==> config.mk <==
export PLATFORM = asap7
export DESIGN_NAME = bin2bcd_seq_flat
export DESIGN_NICKNAME = d
export VERILOG_FILES = /design/src/rtl/bin2bcd_seq_if.sv /design/src/rtl/bin2bcd_seq.sv /design/src/flat_wrapper.sv
export SDC_FILE = /design/constraint.sdc
export NUM_CORES = 1
export LEC_CHECK = 0
export CAP_MARGIN = 0
export CORE_ASPECT_RATIO = 1.5
export CORE_MARGIN = 2.5
export CORE_UTILIZATION = 25
export CORNER = WC
export CTS_BUF_LIST = BUFx4_ASAP7_75t_R BUFx8_ASAP7_75t_R
export CTS_CLUSTER_SIZE = 25
export DETAILED_ROUTE_END_ITERATION = 10
export DONT_BUFFER_PORTS = 1
export HOLD_SLACK_MARGIN = 5.0
export SLEW_MARGIN = 20
export SYNTH_ARGS = -nofsm -noshare
export SYNTH_HDL_FRONTEND = slang
export SYNTH_SLANG_ARGS = --single-unit
==> constraint.sdc <==
# times in ps, capacitances in fF
create_clock -name clk -period 370 [get_ports clk]
set_input_delay 37 -clock clk [delete_from_list [all_inputs] [get_ports clk]]
set_output_delay 37 -clock clk [all_outputs]
set_load 2 [all_outputs]
==> src/rtl/bin2bcd_seq_if.sv <==
// bin2bcd_seq_if: start/ready/valid handshake bundle between a binary source and bin2bcd_seq.
// Signals: start, bin (source to converter); ready, valid, bcd, overflow (converter to source).
// With BIN2BCD_LZB_EN defined the bundle also carries blank (leading-zero mask, converter to source).
interface bin2bcd_seq_if #(
  parameter int BIN_W  = 14,
  parameter int DIGITS = 4
);
  logic                  start;
  logic [BIN_W-1:0]      bin;
  logic                  ready;
  logic                  valid;
  logic [4*DIGITS-1:0]   bcd;
  logic                  overflow;
`ifdef BIN2BCD_LZB_EN
  logic [DIGITS-1:0]     blank;
  modport master (output start, bin, input ready, valid, bcd, overflow, blank);
  modport slave  (input start, bin, output ready, valid, bcd, overflow, blank);
`else
  modport master (output start, bin, input ready, valid, bcd, overflow);
  modport slave  (input start, bin, output ready, valid, bcd, overflow);
`endif
endinterface

==> src/rtl/bin2bcd_seq.sv <==
// bin2bcd_seq: sequential shift-add-3 binary-to-BCD converter, one iteration per clock.
// Ports: clk, rst_n (async active-low), bus (bin2bcd_seq_if.slave: start/bin in, ready/valid/bcd/overflow out).
// Optional macro BIN2BCD_LZB_EN adds the registered leading-zero blank mask on bus.blank.
module bin2bcd_seq #(
  parameter int BIN_W  = 14,
  parameter int DIGITS = 4
) (
  input  logic          clk,
  input  logic          rst_n,
  bin2bcd_seq_if.slave  bus
);
  localparam int CW = $clog2(BIN_W + 1);
  localparam logic [BIN_W-1:0] MAX_V = BIN_W'(10**DIGITS - 1);
  typedef enum logic [1:0] {IDLE, SHIFT, DONE} state_t;
  state_t                state_q;
  logic [BIN_W-1:0]      shift_q;
  logic [4*DIGITS-1:0]   scratch_q, adj_d, bcd_q;
  logic [CW-1:0]         count_q;
  logic                  ovf_q, ready_q, valid_q, overflow_q;
  // add-3 correction applied to every scratch digit before the shift; digits stay 4-bit with no carry
  always_comb begin
    adj_d = scratch_q;
    for (int k = 0; k < DIGITS; k++)
      adj_d[4*k +: 4] = scratch_q[4*k +: 4] >= 4'd5 ? scratch_q[4*k +: 4] + 4'd3 : scratch_q[4*k +: 4];
  end
`ifdef BIN2BCD_LZB_EN
  logic [DIGITS-1:0] blank_q, blank_d;
  // digit k blanks when it and every more-significant digit is zero; digit 0 always shows
  always_comb begin
    blank_d = '0;
    for (int k = 1; k < DIGITS; k++)
      blank_d[k] = !ovf_q && ((scratch_q >> (4*k)) == '0);
  end
  assign bus.blank = blank_q;
`endif
  always_ff @(posedge clk or negedge rst_n)
    if (!rst_n) begin
      state_q    <= IDLE;
      shift_q    <= '0;
      scratch_q  <= '0;
      count_q    <= '0;
      ovf_q      <= 1'b0;
      ready_q    <= 1'b1;
      valid_q    <= 1'b0;
      bcd_q      <= '0;
      overflow_q <= 1'b0;
`ifdef BIN2BCD_LZB_EN
      blank_q    <= {{(DIGITS-1){1'b1}}, 1'b0};
`endif
    end else begin
      valid_q <= 1'b0;
      case (state_q)
        IDLE:
          if (bus.start) begin
            shift_q   <= bus.bin;
            scratch_q <= '0;
            count_q   <= CW'(BIN_W);
            ovf_q     <= bus.bin > MAX_V;
            ready_q   <= 1'b0;
            state_q   <= SHIFT;
          end
        SHIFT: begin
          {scratch_q, shift_q} <= {adj_d, shift_q} << 1;
          count_q <= count_q - 1'b1;
          if (count_q == CW'(1)) state_q <= DONE;
        end
        DONE: begin
          bcd_q      <= ovf_q ? {DIGITS{4'h9}} : scratch_q;
          overflow_q <= ovf_q;
          valid_q    <= 1'b1;
          ready_q    <= 1'b1;
`ifdef BIN2BCD_LZB_EN
          blank_q    <= blank_d;
`endif
          state_q    <= IDLE;
        end
        default: state_q <= IDLE;
      endcase
    end
  assign bus.ready    = ready_q;
  assign bus.valid    = valid_q;
  assign bus.bcd      = bcd_q;
  assign bus.overflow = overflow_q;
endmodule

==> src/flat_wrapper.sv <==
// flat-port wrapper written by rule: the top's interface ports become plain ports
module bin2bcd_seq_flat 
#(
  parameter int BIN_W  = 14,
  parameter int DIGITS = 4
)
  (clk, rst_n, bus_start, bus_bin, bus_ready, bus_valid, bus_bcd, bus_overflow);
  bin2bcd_seq_if #(.BIN_W(BIN_W), .DIGITS(DIGITS)) bus_i ();
  input  logic clk;
  input  logic rst_n;
  input wire logic [$bits(bus_i.start)-1:0] bus_start;
  input wire logic [$bits(bus_i.bin)-1:0] bus_bin;
  output wire logic [$bits(bus_i.ready)-1:0] bus_ready;
  output wire logic [$bits(bus_i.valid)-1:0] bus_valid;
  output wire logic [$bits(bus_i.bcd)-1:0] bus_bcd;
  output wire logic [$bits(bus_i.overflow)-1:0] bus_overflow;
  assign bus_i.start = bus_start;
  assign bus_i.bin = bus_bin;
  assign bus_ready = bus_i.ready;
  assign bus_valid = bus_i.valid;
  assign bus_bcd = bus_i.bcd;
  assign bus_overflow = bus_i.overflow;
  bin2bcd_seq #(.BIN_W(BIN_W), .DIGITS(DIGITS)) u_core (.clk(clk), .rst_n(rst_n), .bus(bus_i));
endmodule
After elaboration in Yosys (flattened, before gate mapping)

Index checks and enable logic that the tools add are counted.

Register bits after elaboration: 56
Input bits: 17
Output and inout bits: 19
Word-level logic and storage cells: 48

$add $sub $neg: 5
$lt $le $gt $ge: 5
Eq/ne operators: 5
Muxes and demuxes: 17
Reduce and logical (&&, ||, !) cells: 7

Operators by type and width:

| kind                                                               | count |
|---|---|
| two-way mux 16 bit                                                 | 2 |
| one-hot mux 16 bit (2 select lines)                                | 1 |
| one-hot mux 14 bit (2 select lines)                                | 1 |
| greater-or-equal comparator 4 x 3 -> 1 bit (second input constant) | 4 |
| two-way mux 4 bit                                                  | 4 |
| greater-than comparator 14 bit (second input constant)             | 1 |
| two-way mux 14 bit                                                 | 1 |
| adder 4 x 2 -> 4 bit (second input constant)                       | 3 |
| one-hot mux 4 bit (2 select lines)                                 | 1 |
| AND reduction 2 bit                                                | 4 |
| equality test 4 x 1 -> 1 bit (second input constant)               | 1 |
| two-way mux 2 bit                                                  | 2 |
| one-hot mux 2 bit (2 select lines)                                 | 1 |
| nonzero test 2 bit                                                 | 2 |
| subtractor 4 x 1 -> 4 bit (second input constant)                  | 1 |
| adder 3 x 2 -> 3 bit (second input constant)                       | 1 |
| two-way mux 3 bit                                                  | 1 |
| equality test 2 x 1 -> 1 bit (second input constant)               | 1 |
| equality test 2 bit (second input constant)                        | 1 |
| logical NOT 2 bit                                                  | 1 |
| two-way mux 1 bit                                                  | 2 |
| inequality test 2 x 1 -> 1 bit (second input constant)             | 1 |
| inequality test 2 bit (second input constant)                      | 1 |
| one-hot mux 1 bit (2 select lines)                                 | 1 |

Depth between registers and ports, before layout

Gate-level depths: netlist (run 1).

Depth in word-level cells: 3
Mapped depth: 7
Mapped depth without buffers: 5

Least setup slack after synthesis (run 1)

No wires, ideal clock.

Path type: register -> register
Start point: register u_core.state_q[0]
End point: register u_core.scratch_q[11]
Setup time: 37.4 ps
Arrival time: 299.0 ps
Required time: 332.6 ps
Path slack: 33.6 ps
Stages on the path, launching flop included: 8
Buffers on the path: 3
Clock period less this slack: 336.4 ps
Cells stage by stage: DFFASRHQNx1 BUFx6f INVx3 BUFx4f NAND2x1 BUFx3 OR3x1 OAI21x1

Word-level cells in the longest chain between the ends: 3
Elaborated cells between the ends (all ways): 6
Classes of those cells: eq/ne (2); mux (1); reduce/logical (3)

Ends and longest elaborated chain:

| what                                                                                | line              | RTL |
|---|---|---|
| start: declaration                                                                  | bin2bcd_seq.sv:15 | `state_t state_q;` |
| start signal: assignment                                                            | bin2bcd_seq.sv:38 | `state_q <= IDLE;` |
| start signal: assignment                                                            | bin2bcd_seq.sv:60 | `state_q <= SHIFT;` |
| start signal: assignment                                                            | bin2bcd_seq.sv:65 | `if (count_q == CW'(1)) state_q <= DONE;` |
| equality test 2 x 1 -> 1 bit / logical NOT 2 bit (equally long branches)            | bin2bcd_seq.sv:52 | `case (state_q)` |
| nonzero test 2 bit (no source line) / inequality test 2 bit (equally long branches) | --                |  |
| AND reduction 2 bit (no source line)                                                | --                |  |
| end signal: assignment                                                              | bin2bcd_seq.sv:63 | `{scratch_q, shift_q} <= {adj_d, shift_q} << 1;` |
| end: declaration                                                                    | bin2bcd_seq.sv:17 | `logic [4*DIGITS-1:0] scratch_q, adj_d, bcd_q;` |

Parallel ways exist; a longest one is shown, timed or not.
A chain may end at the register's enable or synchronous reset.

Worst setup path after layout (run 1)

Start point: register u_core.state_q[0]
End point: register u_core.shift_q[0]

Word-level cells in the longest chain between the ends: 3
Elaborated cells between the ends (all ways): 6
Classes of those cells: eq/ne (2); mux (1); reduce/logical (3)

Ends and longest elaborated chain:

| what                                                                                | line              | RTL |
|---|---|---|
| equality test 2 x 1 -> 1 bit / logical NOT 2 bit (equally long branches)            | bin2bcd_seq.sv:52 |  |
| nonzero test 2 bit (no source line) / inequality test 2 bit (equally long branches) | --                |  |
| AND reduction 2 bit (no source line)                                                | --                |  |
| end signal: assignment                                                              | bin2bcd_seq.sv:55 | `shift_q <= bus.bin;` |
| end signal: assignment                                                              | bin2bcd_seq.sv:63 |  |
| end: declaration                                                                    | bin2bcd_seq.sv:16 | `logic [BIN_W-1:0] shift_q;` |

Parallel ways exist; a longest one is shown, timed or not.

==> results of run 1 <==
==> tightest hold or removal path: stages <==
cell   delay, ps
BUFx2         19
BUFx2         24
BUFx8         29
BUFx8         51
==> logic make-up (layout without fill, tap and decap cells) <==
| family | count (synthesis) | in the layout | share of synthesized area |
|---|---|---|---|
| xor gates and xnor gates | 6 | 6 | 0.0232 |
| AOI/OAI and AO/OA | 86 | 86 | 0.228 |
| buffers and inverters | 75 | 107 | 0.107 |
| and+or+nand+nor | 68 | 68 | 0.143 |
| other | 1 | 56 | 0.00103 |
| DFF | 56 | 56 | 0.498 |
==> registers in the layout, summed over array words and instances (netlist names) <==
name	count
u_core.bus.ready	1
u_core.ovf_q	1
u_core.bus.overflow	1
u_core.state_q	2
u_core.scratch_q	16
u_core.shift_q	14
u_core.count_q	4
u_core.bus.bcd	16
u_core.bus.valid	1
==> metrics by stage <==
stage | util | worst slack (ps) | setup TNS (ps) | area [um^2] | std cells
detailed placement | 0.285 | -11.4 | -87.5 | 47.2 | 450
global placement | 0.285 | -5.63 | -32.1 | 47.2 | 450
CTS | 0.307 | 5.30 | 0 | 50.8 | 494
finish | 0.307 | 13.0 | 0 | 50.9 | 495
floorplan | - | 33.6 | 0 | 45.1 | 347
global route | 0.307 | 2.61 | 0 | 50.9 | 495
==> worst max-delay path by stage <==
stage               slack, ps  depth (start not counted)                               end                          start
CTS                         5                          4     u_core.shift_q[0]$_DFFE_PN0P_  u_core.state_q[0]$_DFFE_PN0P_
global placement           -6                          5     u_core.bus.bcd[9]$_DFFE_PN0P_  u_core.state_q[0]$_DFFE_PN0P_
global route                3                          5   u_core.scratch_q[3]$_DFFE_PN0P_  u_core.state_q[1]$_DFFE_PN0P_
floorplan                  34                          7  u_core.scratch_q[11]$_DFFE_PN0P_  u_core.state_q[0]$_DFFE_PN0P_
detailed placement        -11                          5     u_core.bus.bcd[2]$_DFFE_PN0P_  u_core.state_q[0]$_DFFE_PN0P_
finish                     13                          5     u_core.shift_q[0]$_DFFE_PN0P_  u_core.state_q[0]$_DFFE_PN0P_
==> power breakdown <==
| part | total (uW) | internal, uW | switching [uW] |
|---|---|---|---|
| Sequential | 257 | 207 | 49.4 |
| Combinational | 299 | 151 | 147 |
| Clock | 67.2 | 24.5 | 42.7 |
| Total | 622 | 382 | 240 |
==> layout by cell type, fill, tap and decap left out, types with 4 or more instances in the layout <==
cell type,Yosys,final
AND4x1,5,5
OAI22x1,8,8
OAI21x1,6,6
AO32x1,4,4
INVx1,47,47
OR3x1,20,20
XNOR2x2,4,4
NOR2x1,5,5
AOI21x1,20,20
OA21x2,9,9
DFFASRHQNx1,56,56
BUFx2,15,41
TIEHIx1,1,56
BUFx4,0,6
OA211x2,18,18
OR2x2,4,4
AO21x1,18,18
AND2x2,5,5
NAND2x1,9,9
AND3x1,17,16
==> metal layers <==
layer | track usage | vias up | routed length [um]
M1 | - | 1088 | -
M2 | 0.0711 | 1679 | 352
M3 | 0.0674 | 103 | 453
M4 | 0.0138 | 24 | 66
M5 | 0.00885 | 0 | 24
M6 | 0 | 0 | 0
M7 | 0 | - | 0
==> cell type report <==
type                       count  area, um^2
clock buffer                   6       0.612
clock inverter                 2       0.131
fill                         804         115
inverter                      50        2.26
multi-input combinational    160        16.8
sequential                    56        21.2
tap                          116        3.38
tie                           56        2.45
timing repair buffer          49        4.04
==> timing repair <==
item | in CTS | in global routing
endpoints found under the hold margin | 79 | 6
endpoints found under the setup margin | 14 | 1
hold buffers | 35 | 1
setup buffers | 1 | 0
==> impl_metrics.py, run 1 <==
metrics = {
    "status": {
        "status": "finished, final reports clean",
    },
    "setup_path": {
        "reg2reg_depth": 5,
        "cp_max_fo": 15,
        "startpoint_type": "flop",
        "cp_data_arrival_time_ps": 422,
        "reg2reg_to": "u_core.shift_q[0]$_DFFE_PN0P_",
        "critPathMaxStageDelay_ps": 106,
        "cp_slowest_cell": "DFFASRHQNx1",
        "endpoint_kind": "flop",
        "worstSetupPathType": "flop to flop",
        "critPathTopFamily": "buffers and inverters",
        "worstPathRequired_ps": 435,
        "reg2reg_from": "u_core.state_q[0]$_DFFE_PN0P_",
        "reg2reg_slack_ps": 13,
        "cp_cell_sequence": "INVx3, OAI21x1, BUFx6f, AO22x1, BUFx2",
        "critPathBufInv": 3,
    },
    "logic_synthesis": {
        "ys_seq_elements": 56,
        "yosysTopAreaCell": "DFFASRHQNx1",
        "async_flop_share": 1.00,
        "synth_area_leaders": "DFFASRHQNx1, AOI21x1, OA211x2, INVx1, OR3x1",
        "syn_avg_cell_area_um2": 0.146,
        "yosys_warnings": 1,
        "synth.distinct_cells": 30,
        "yosysMostFrequentCell": "DFFASRHQNx1",
        "ys.flop_type": "DFFASRHQNx1",
        "syn_inst": 292,
        "synthesis.area_um2": 42.6,
        "ys_seq_area_frac": 0.498,
        "synth_top_area_frac": 0.498,
        "ys_top_cells_by_count": "DFFASRHQNx1, INVx1, AOI21x1, OR3x1",
    },
    "routing": {
        "initialDrtViolationCount": 37,
        "dr.pass1.iters": 3,
        "vias_per_cell": 5.85,
        "wl_per_cell_um": 1.81,
        "drcViolationCount": 0,
        "ant_nets": 0,
        "wl_um": 896,
        "vias": 2894,
    },
    "clock_tree": {
        "clk_pin_slew_ps": 47,
        "clk_latency_ps": 87,
        "clk_path_buf_depth": 2,
        "cts_tree": "done",
        "htree_levels": 2,
        "cts_made_buffers": 5,
        "root_buffer": "BUFx4",
        "clock_sinks": 56,
    },
    "floorplan": {
        "die_w_um": 15.7,
        "die_area_um2": 329,
        "core_area_um2": 166,
        "fp.dieH_um": 21.0,
        "rows": 58,
        "ios": 36,
        "initial_core_util": 0.257,
    },
    "timing": {
        "post-route-period-util": 0.965,
        "holdWs_ps": 19.5,
        "max_slew_margin": 0.513,
        "clock_skew_ps": 6.55,
        "rsz0062_at_grt": "false",
        "finalMaxSlewViolations": 0,
        "fmax_mhz": 2800,
        "finalHoldViolCount": 0,
        "worstMarginPinSlew_ps": 156,
        "period_needed_ps": 357,
        "setup_violations": 0,
    },
    "place": {
        "post-dp-hpwl_um": 635,
        "gp_congestion": 0.536,
        "io_buffers": 0,
    },
    "finish": {
        "nNetsFinal": 395,
        "syn_to_final_growth_pct": 19.4,
        "drive_above_1_share": 0.274,
        "diodes": 0,
    },
    "pwr": {
        "peakVddDrop_mv": 3.24,
        "power.leakage_uw": 0.443,
        "power_uw": 622,
        "power_density_nw_per_um2": 12200,
    },
    "global_route": {
        "grt_pass1_wl_um": 1430,
        "grt_pass1_vias": 2760,
        "grt_use_total": 0.0332,
        "grt-ovfl-total": 0,
        "grt_max_degree": 57,
    },
    "job": {
        "max_cap_violations": 0,
    },
    "hold_path": {
        "hp-class": "primary input to async pin",
    },
}
Note: power is estimated with default switching activity, not from simulation.
==> inputs of run 2 (changes only) <==
ABC_AREA = 1   (was unset)
clock period = 355 ps   (was 370 ps; I/O delays follow)
==> run 2 against run 1 <==
Net effect:
- die area is 0.16% higher
- final area is 5.0% higher
- critical endpoint is now u_core.shift_q[7]$_DFFE_PN0P_
- flip-flop and latch count stayed put
- highest routed layer unchanged
- total power is 18% higher
- register-to-register slack hardly changed
- fmax is 4.4% higher
- core utilization is 1.4 points higher
- clock power is 15% higher
==> impl_metrics.py, run 2 <==
metrics = {
    "routing": {
        "wl_um": 814,
        "wl_m3_um": 398,
        "m2_length_um": 328,
        "vias": 2814,
        "vias_per_cell": 5.41,
        "initialDrtViolationCount": 60,
        "route.m4.wl_um": 73,
        "ant_nets": 0,
        "dr.pass1.iters": 4,
        "drcViolationCount": 0,
        "wl_per_cell_um": 1.57,
    },
    "logic_synthesis": {
        "ys.flop_type": "DFFASRHQNx1",
        "synth_area_leaders": "DFFASRHQNx1, OAI21x1, INVx1, AO21x1, NOR2x1",
        "synthesis.area_um2": 42.7,
        "synth_top_area_frac": 0.497,
        "ys_seq_area_frac": 0.497,
        "async_flop_share": 1.00,
        "syn_inst": 286,
        "yosys_warnings": 1,
        "yosysMostFrequentCell": "DFFASRHQNx1",
        "synth.distinct_cells": 33,
        "ys_top_cells_by_count": "DFFASRHQNx1, INVx1, OAI21x1",
        "yosysTopAreaCell": "DFFASRHQNx1",
        "syn_avg_cell_area_um2": 0.149,
        "ys_seq_elements": 56,
    },
    "clock_tree": {
        "clk_path_buf_depth": 2,
        "clock_sinks": 56,
        "clk_pin_slew_ps": 45,
        "root_buffer": "BUFx4",
        "cts_made_buffers": 5,
        "cts_tree": "done",
        "htree_levels": 2,
        "clk_latency_ps": 87,
    },
    "finish": {
        "final_cell_mix": "BUFx2, DFFASRHQNx1, TIEHIx1",
        "nNetsFinal": 420,
        "diodes": 0,
        "drive_above_1_share": 0.300,
        "syn_to_final_growth_pct": 25.1,
    },
    "timing": {
        "worstMarginPinSlew_ps": 141,
        "setup_violations": 0,
        "finalHoldViolCount": 0,
        "holdWs_ps": 6.10,
        "rsz0062_at_grt": "false",
        "fmax_mhz": 2930,
        "tns_ps": 0,
        "period_needed_ps": 342,
        "post-route-period-util": 0.963,
        "finalMaxSlewViolations": 0,
        "max_slew_margin": 0.560,
        "clock_skew_ps": 6.96,
    },
    "place": {
        "post-dp-hpwl_um": 586,
        "io_buffers": 0,
        "gp_congestion": 0.520,
    },
    "setup_path": {
        "endpoint_kind": "flop",
        "cp_data_arrival_time_ps": 404,
        "cp_max_fo": 19,
        "worstPathRequired_ps": 417,
        "worstSetupPathType": "flop to flop",
        "startpoint_type": "flop",
    },
    "status": {
        "status": "finished, final reports clean",
    },
    "floorplan": {
        "die_w_um": 15.7,
        "die_area_um2": 329,
        "rows": 58,
        "ios": 36,
        "fp.dieH_um": 21.0,
        "core_area_um2": 167,
        "initial_core_util": 0.257,
    },
    "global_route": {
        "grt_max_degree": 57,
        "grt_pass1_wl_um": 1330,
        "grt_use_total": 0.0307,
        "grt-ovfl-total": 0,
        "grt_pass1_vias": 2696,
    },
    "job": {
        "max_cap_violations": 0,
    },
    "pwr": {
        "peakVddDrop_mv": 5.18,
        "power_density_nw_per_um2": 13800,
        "power.leakage_uw": 0.479,
    },
    "hold_path": {
        "hp-class": "primary input to flop",
    },
}
==> run 2: final cells by class <==
| cell class | instances | area (um^2) |
|---|---|---|
| fillers | 804 | 113 |
| flip-flops and latches | 56 | 21.2 |
| multi-input cells | 169 | 18.0 |
| repair buffers | 65 | 5.25 |
| well taps | 116 | 3.38 |
| tie cells | 56 | 2.45 |
| inverters | 50 | 2.29 |
| clock buffers | 6 | 0.685 |
| clock inverters | 2 | 0.175 |
==> run 2: per-stage QoR <==
stage	cell area, um^2	util	setup slack [ps]	total power, uW	instances
floorplan	45.2	-	16.1	607	341
global placement	48.8	0.293	15.5	643	463
detailed placement	48.8	0.293	7.79	648	463
CTS	53.3	0.320	2.00	741	518
global route	53.5	0.321	1.99	771	520
finish	53.5	0.321	13.1	735	520
==> run 2: cell families (layout without fill, tap and decap cells) <==
group | count (synthesis) | after routing | share of synthesized area
XOR/XNOR | 7 | 7 | 0.0263
AO/OA/AOI/OAI | 90 | 90 | 0.240
flip-flops | 56 | 56 | 0.497
AND/OR/NAND/NOR | 72 | 72 | 0.155
buffers and inverters | 60 | 123 | 0.0812
other | 1 | 56 | 0.00102
==> run 2: path summary, 6_finish.rpt <==
| path | start | end | slack (ps) | cells after the start |
|---|---|---|---|---|
| worst min register to register | u_core.bus.bcd[0]$_DFFE_PN0P_ | u_core.bus.bcd[0]$_DFFE_PN0P_ | 83 | 1 |
| worst max-delay path | u_core.state_q[0]$_DFFE_PN0P_ | u_core.shift_q[7]$_DFFE_PN0P_ | 13 | 7 |
| worst min-delay path | bus_bin[13] | u_core.shift_q[13]$_DFFE_PN0P_ | 6 | 4 |
| min in group asynchronous | rst_n | u_core.bus.bcd[12]$_DFFE_PN0P_ | 23 | 4 |
| worst max register to register | u_core.state_q[0]$_DFFE_PN0P_ | u_core.shift_q[7]$_DFFE_PN0P_ | 13 | 7 |
| max in group asynchronous | rst_n | u_core.bus.ready$_DFFE_PN1P_ | 238 | 4 |
==> run 2: critical path: stages, from the launching register on <==
cell         delay, ps
DFFASRHQNx1        120
INVx2               37
NAND2x2             20
INVx2               14
BUFx5               50
NOR2x1              23
BUFx2               32
OAI21x1             17
==> run 2: where the power goes <==
group | switching (uW) | internal, uW
clock | 47.2 | 29.8
sequential | 42.6 | 235
combinational | 200 | 180
==> run 2: timing repair <==
action	4_1_cts	5_1_grt
endpoints found under the setup margin	0	5
hold endpoints to repair	73	6
hold buffers	47	1
setup buffers	0	1
==> run 2: routing by layer <==
metal  up-vias  GRT usage  part of all wire
M3          83     0.0612              0.49
M5           0    0.00664             0.016
M1        1097          -                 -
M4          18     0.0138             0.090
M6           0          0                 0
M2        1616     0.0674              0.40
M7           -          0                 0
==> inputs of run 3 (changes only) <==
ABC_AREA = unset   (was 1)
==> run 3 against run 2 <==
Net effect:
- clock-buffer cell count decreased by 1
- non-clock buffer count fell by 14
- global-route usage increased by 0.21 points
- register-to-register slack got worse by 2 ps
- largest power group unchanged
- sequential share of layout area up 1.7 points
- highest routed layer unchanged
- critical path type unchanged
==> impl_metrics.py, run 3 (synthesized netlist as in run 1, its figures left out) <==
metrics = {
    "finish": {
        "finalNonFillerCells": 497,
        "final_cell_mix": "DFFASRHQNx1, TIEHIx1, INVx1",
        "nNetsFinal": 397,
        "drive_above_1_share": 0.276,
        "diodes": 0,
        "syn_to_final_growth_pct": 20.3,
    },
    "setup_path": {
        "worstSetupPathType": "flop to flop",
        "endpoint_kind": "flop",
        "cp_data_arrival_time_ps": 405,
        "cp_max_fo": 16,
        "worstPathRequired_ps": 416,
        "startpoint_type": "flop",
    },
    "floorplan": {
        "core_area_um2": 166,
        "ios": 36,
        "die_area_um2": 329,
        "rows": 58,
        "die_w_um": 15.7,
        "fp.dieH_um": 21.0,
        "initial_core_util": 0.257,
    },
    "clock_tree": {
        "clk_pin_slew_ps": 49,
        "root_buffer": "BUFx4",
        "cts_made_buffers": 5,
        "clk_path_buf_depth": 2,
        "clock_sinks": 56,
        "htree_levels": 2,
        "clk_latency_ps": 88,
        "cts_tree": "done",
    },
    "timing": {
        "setup_violations": 0,
        "holdWs_ps": 9.91,
        "worstMarginPinSlew_ps": 140,
        "clock_skew_ps": 6.77,
        "finalMaxSlewViolations": 0,
        "fmax_mhz": 2910,
        "period_needed_ps": 344,
        "rsz0062_at_grt": "true",
        "post-route-period-util": 0.969,
        "tns_ps": 0,
        "max_slew_margin": 0.563,
        "finalHoldViolCount": 0,
    },
    "global_route": {
        "grt_max_degree": 57,
        "grt_pass1_wl_um": 1420,
        "grt-ovfl-total": 0,
        "grt_use_total": 0.0328,
        "grt_pass1_vias": 2788,
    },
    "pwr": {
        "peakVddDrop_mv": 3.29,
        "power_density_nw_per_um2": 12700,
        "power_uw": 654,
        "power.leakage_uw": 0.446,
    },
    "job": {
        "max_cap_violations": 0,
    },
    "place": {
        "gp_congestion": 0.534,
        "dp.cells": 453,
        "io_buffers": 0,
        "post-dp-hpwl_um": 644,
    },
    "routing": {
        "vias": 2893,
        "vias_per_cell": 5.82,
        "drcViolationCount": 0,
        "initialDrtViolationCount": 61,
        "wl_um": 886,
        "ant_nets": 0,
        "dr.pass1.iters": 2,
        "wl_per_cell_um": 1.78,
    },
    "hold_path": {
        "hp-class": "primary input to async pin",
    },
    "status": {
        "status": "finished, final reports clean",
    },
}
run 3: cell count changes in the layout (fill, tap and decap cells not counted), sizes merged, moves of 9 or more:
cell / previous run / this run
BUF: 71 / 56
OR3: 3 / 20
OAI21: 28 / 6
AOI21: 8 / 20
OA211: 1 / 18
AND3: 3 / 17
NOR2: 21 / 5
OR2: 13 / 4
AO22: 11 / 1
NAND2: 20 / 10
run 3: worst max-delay path, stage by stage, from the launching register on:
cell         delay [ps]
DFFASRHQNx1         113
BUFx5                62
NAND2x2              33
BUFx6f               43
OR3x1                32
OA21x2               31
run 3: what timing repair did:
item,CTS,global route
endpoints found under the hold margin,81,0
pin swaps,0,1
endpoints found under the setup margin,5,22
hold buffers,35,0
setup buffers,1,0
run 3: layer usage:
layer	track usage	wire [um]	vias up	share of wire
M1	-	-	1092	-
M2	0.0699	348	1663	0.39
M3	0.0684	452	117	0.51
M4	0.0116	61	21	0.069
M5	0.00861	24	0	0.027
M6	0	0	0	0
M7	0	0	-	0
run 3: power breakdown:
part	total, uW	internal, uW	leakage [uW]	switching [uW]
registers	268	216	0.121	51.9
clock network	71.8	23.7	0.0123	48.1
logic	315	160	0.312	154
total	654	400	0.446	254
run 3: final timing paths:
kind / depth (start not counted) / startpoint / to / slack, ps
worst max-delay path: 5 / u_core.state_q[0]$_DFFE_PN0P_ / u_core.bus.bcd[15]$_DFFE_PN0P_ / 11
worst min-delay path: 3 / rst_n / u_core.scratch_q[7]$_DFFE_PN0P_ / 10
worst max register to register: 5 / u_core.state_q[0]$_DFFE_PN0P_ / u_core.bus.bcd[15]$_DFFE_PN0P_ / 11
worst min register to register: 1 / u_core.bus.bcd[10]$_DFFE_PN0P_ / u_core.bus.bcd[10]$_DFFE_PN0P_ / 81
max in group asynchronous: 3 / rst_n / u_core.bus.ready$_DFFE_PN1P_ / 281
min in group clk: 5 / bus_bin[3] / u_core.shift_q[3]$_DFFE_PN0P_ / 19
run 3: per-stage QoR:
step                area [um^2]  utilization  setup WS (ps)
global route               51.3        0.310          -2.85
finish                     51.3        0.310           10.9
floorplan                  45.1            -           18.6
detailed placement         47.4        0.286          0.435
CTS                        51.2        0.309          0.957
global placement           47.4        0.286           7.18
run 3: area by class of cell:
type	instances	area (um^2)
Timing Repair Buffer	51	4.16
Tap cell	116	3.38
Tie cell	56	2.45
Fill cell	805	114
Clock buffer	5	0.510
Multi-Input combinational cell	160	16.9
Sequential cell	56	21.2
Inverter	50	2.26
Clock inverter	3	0.467
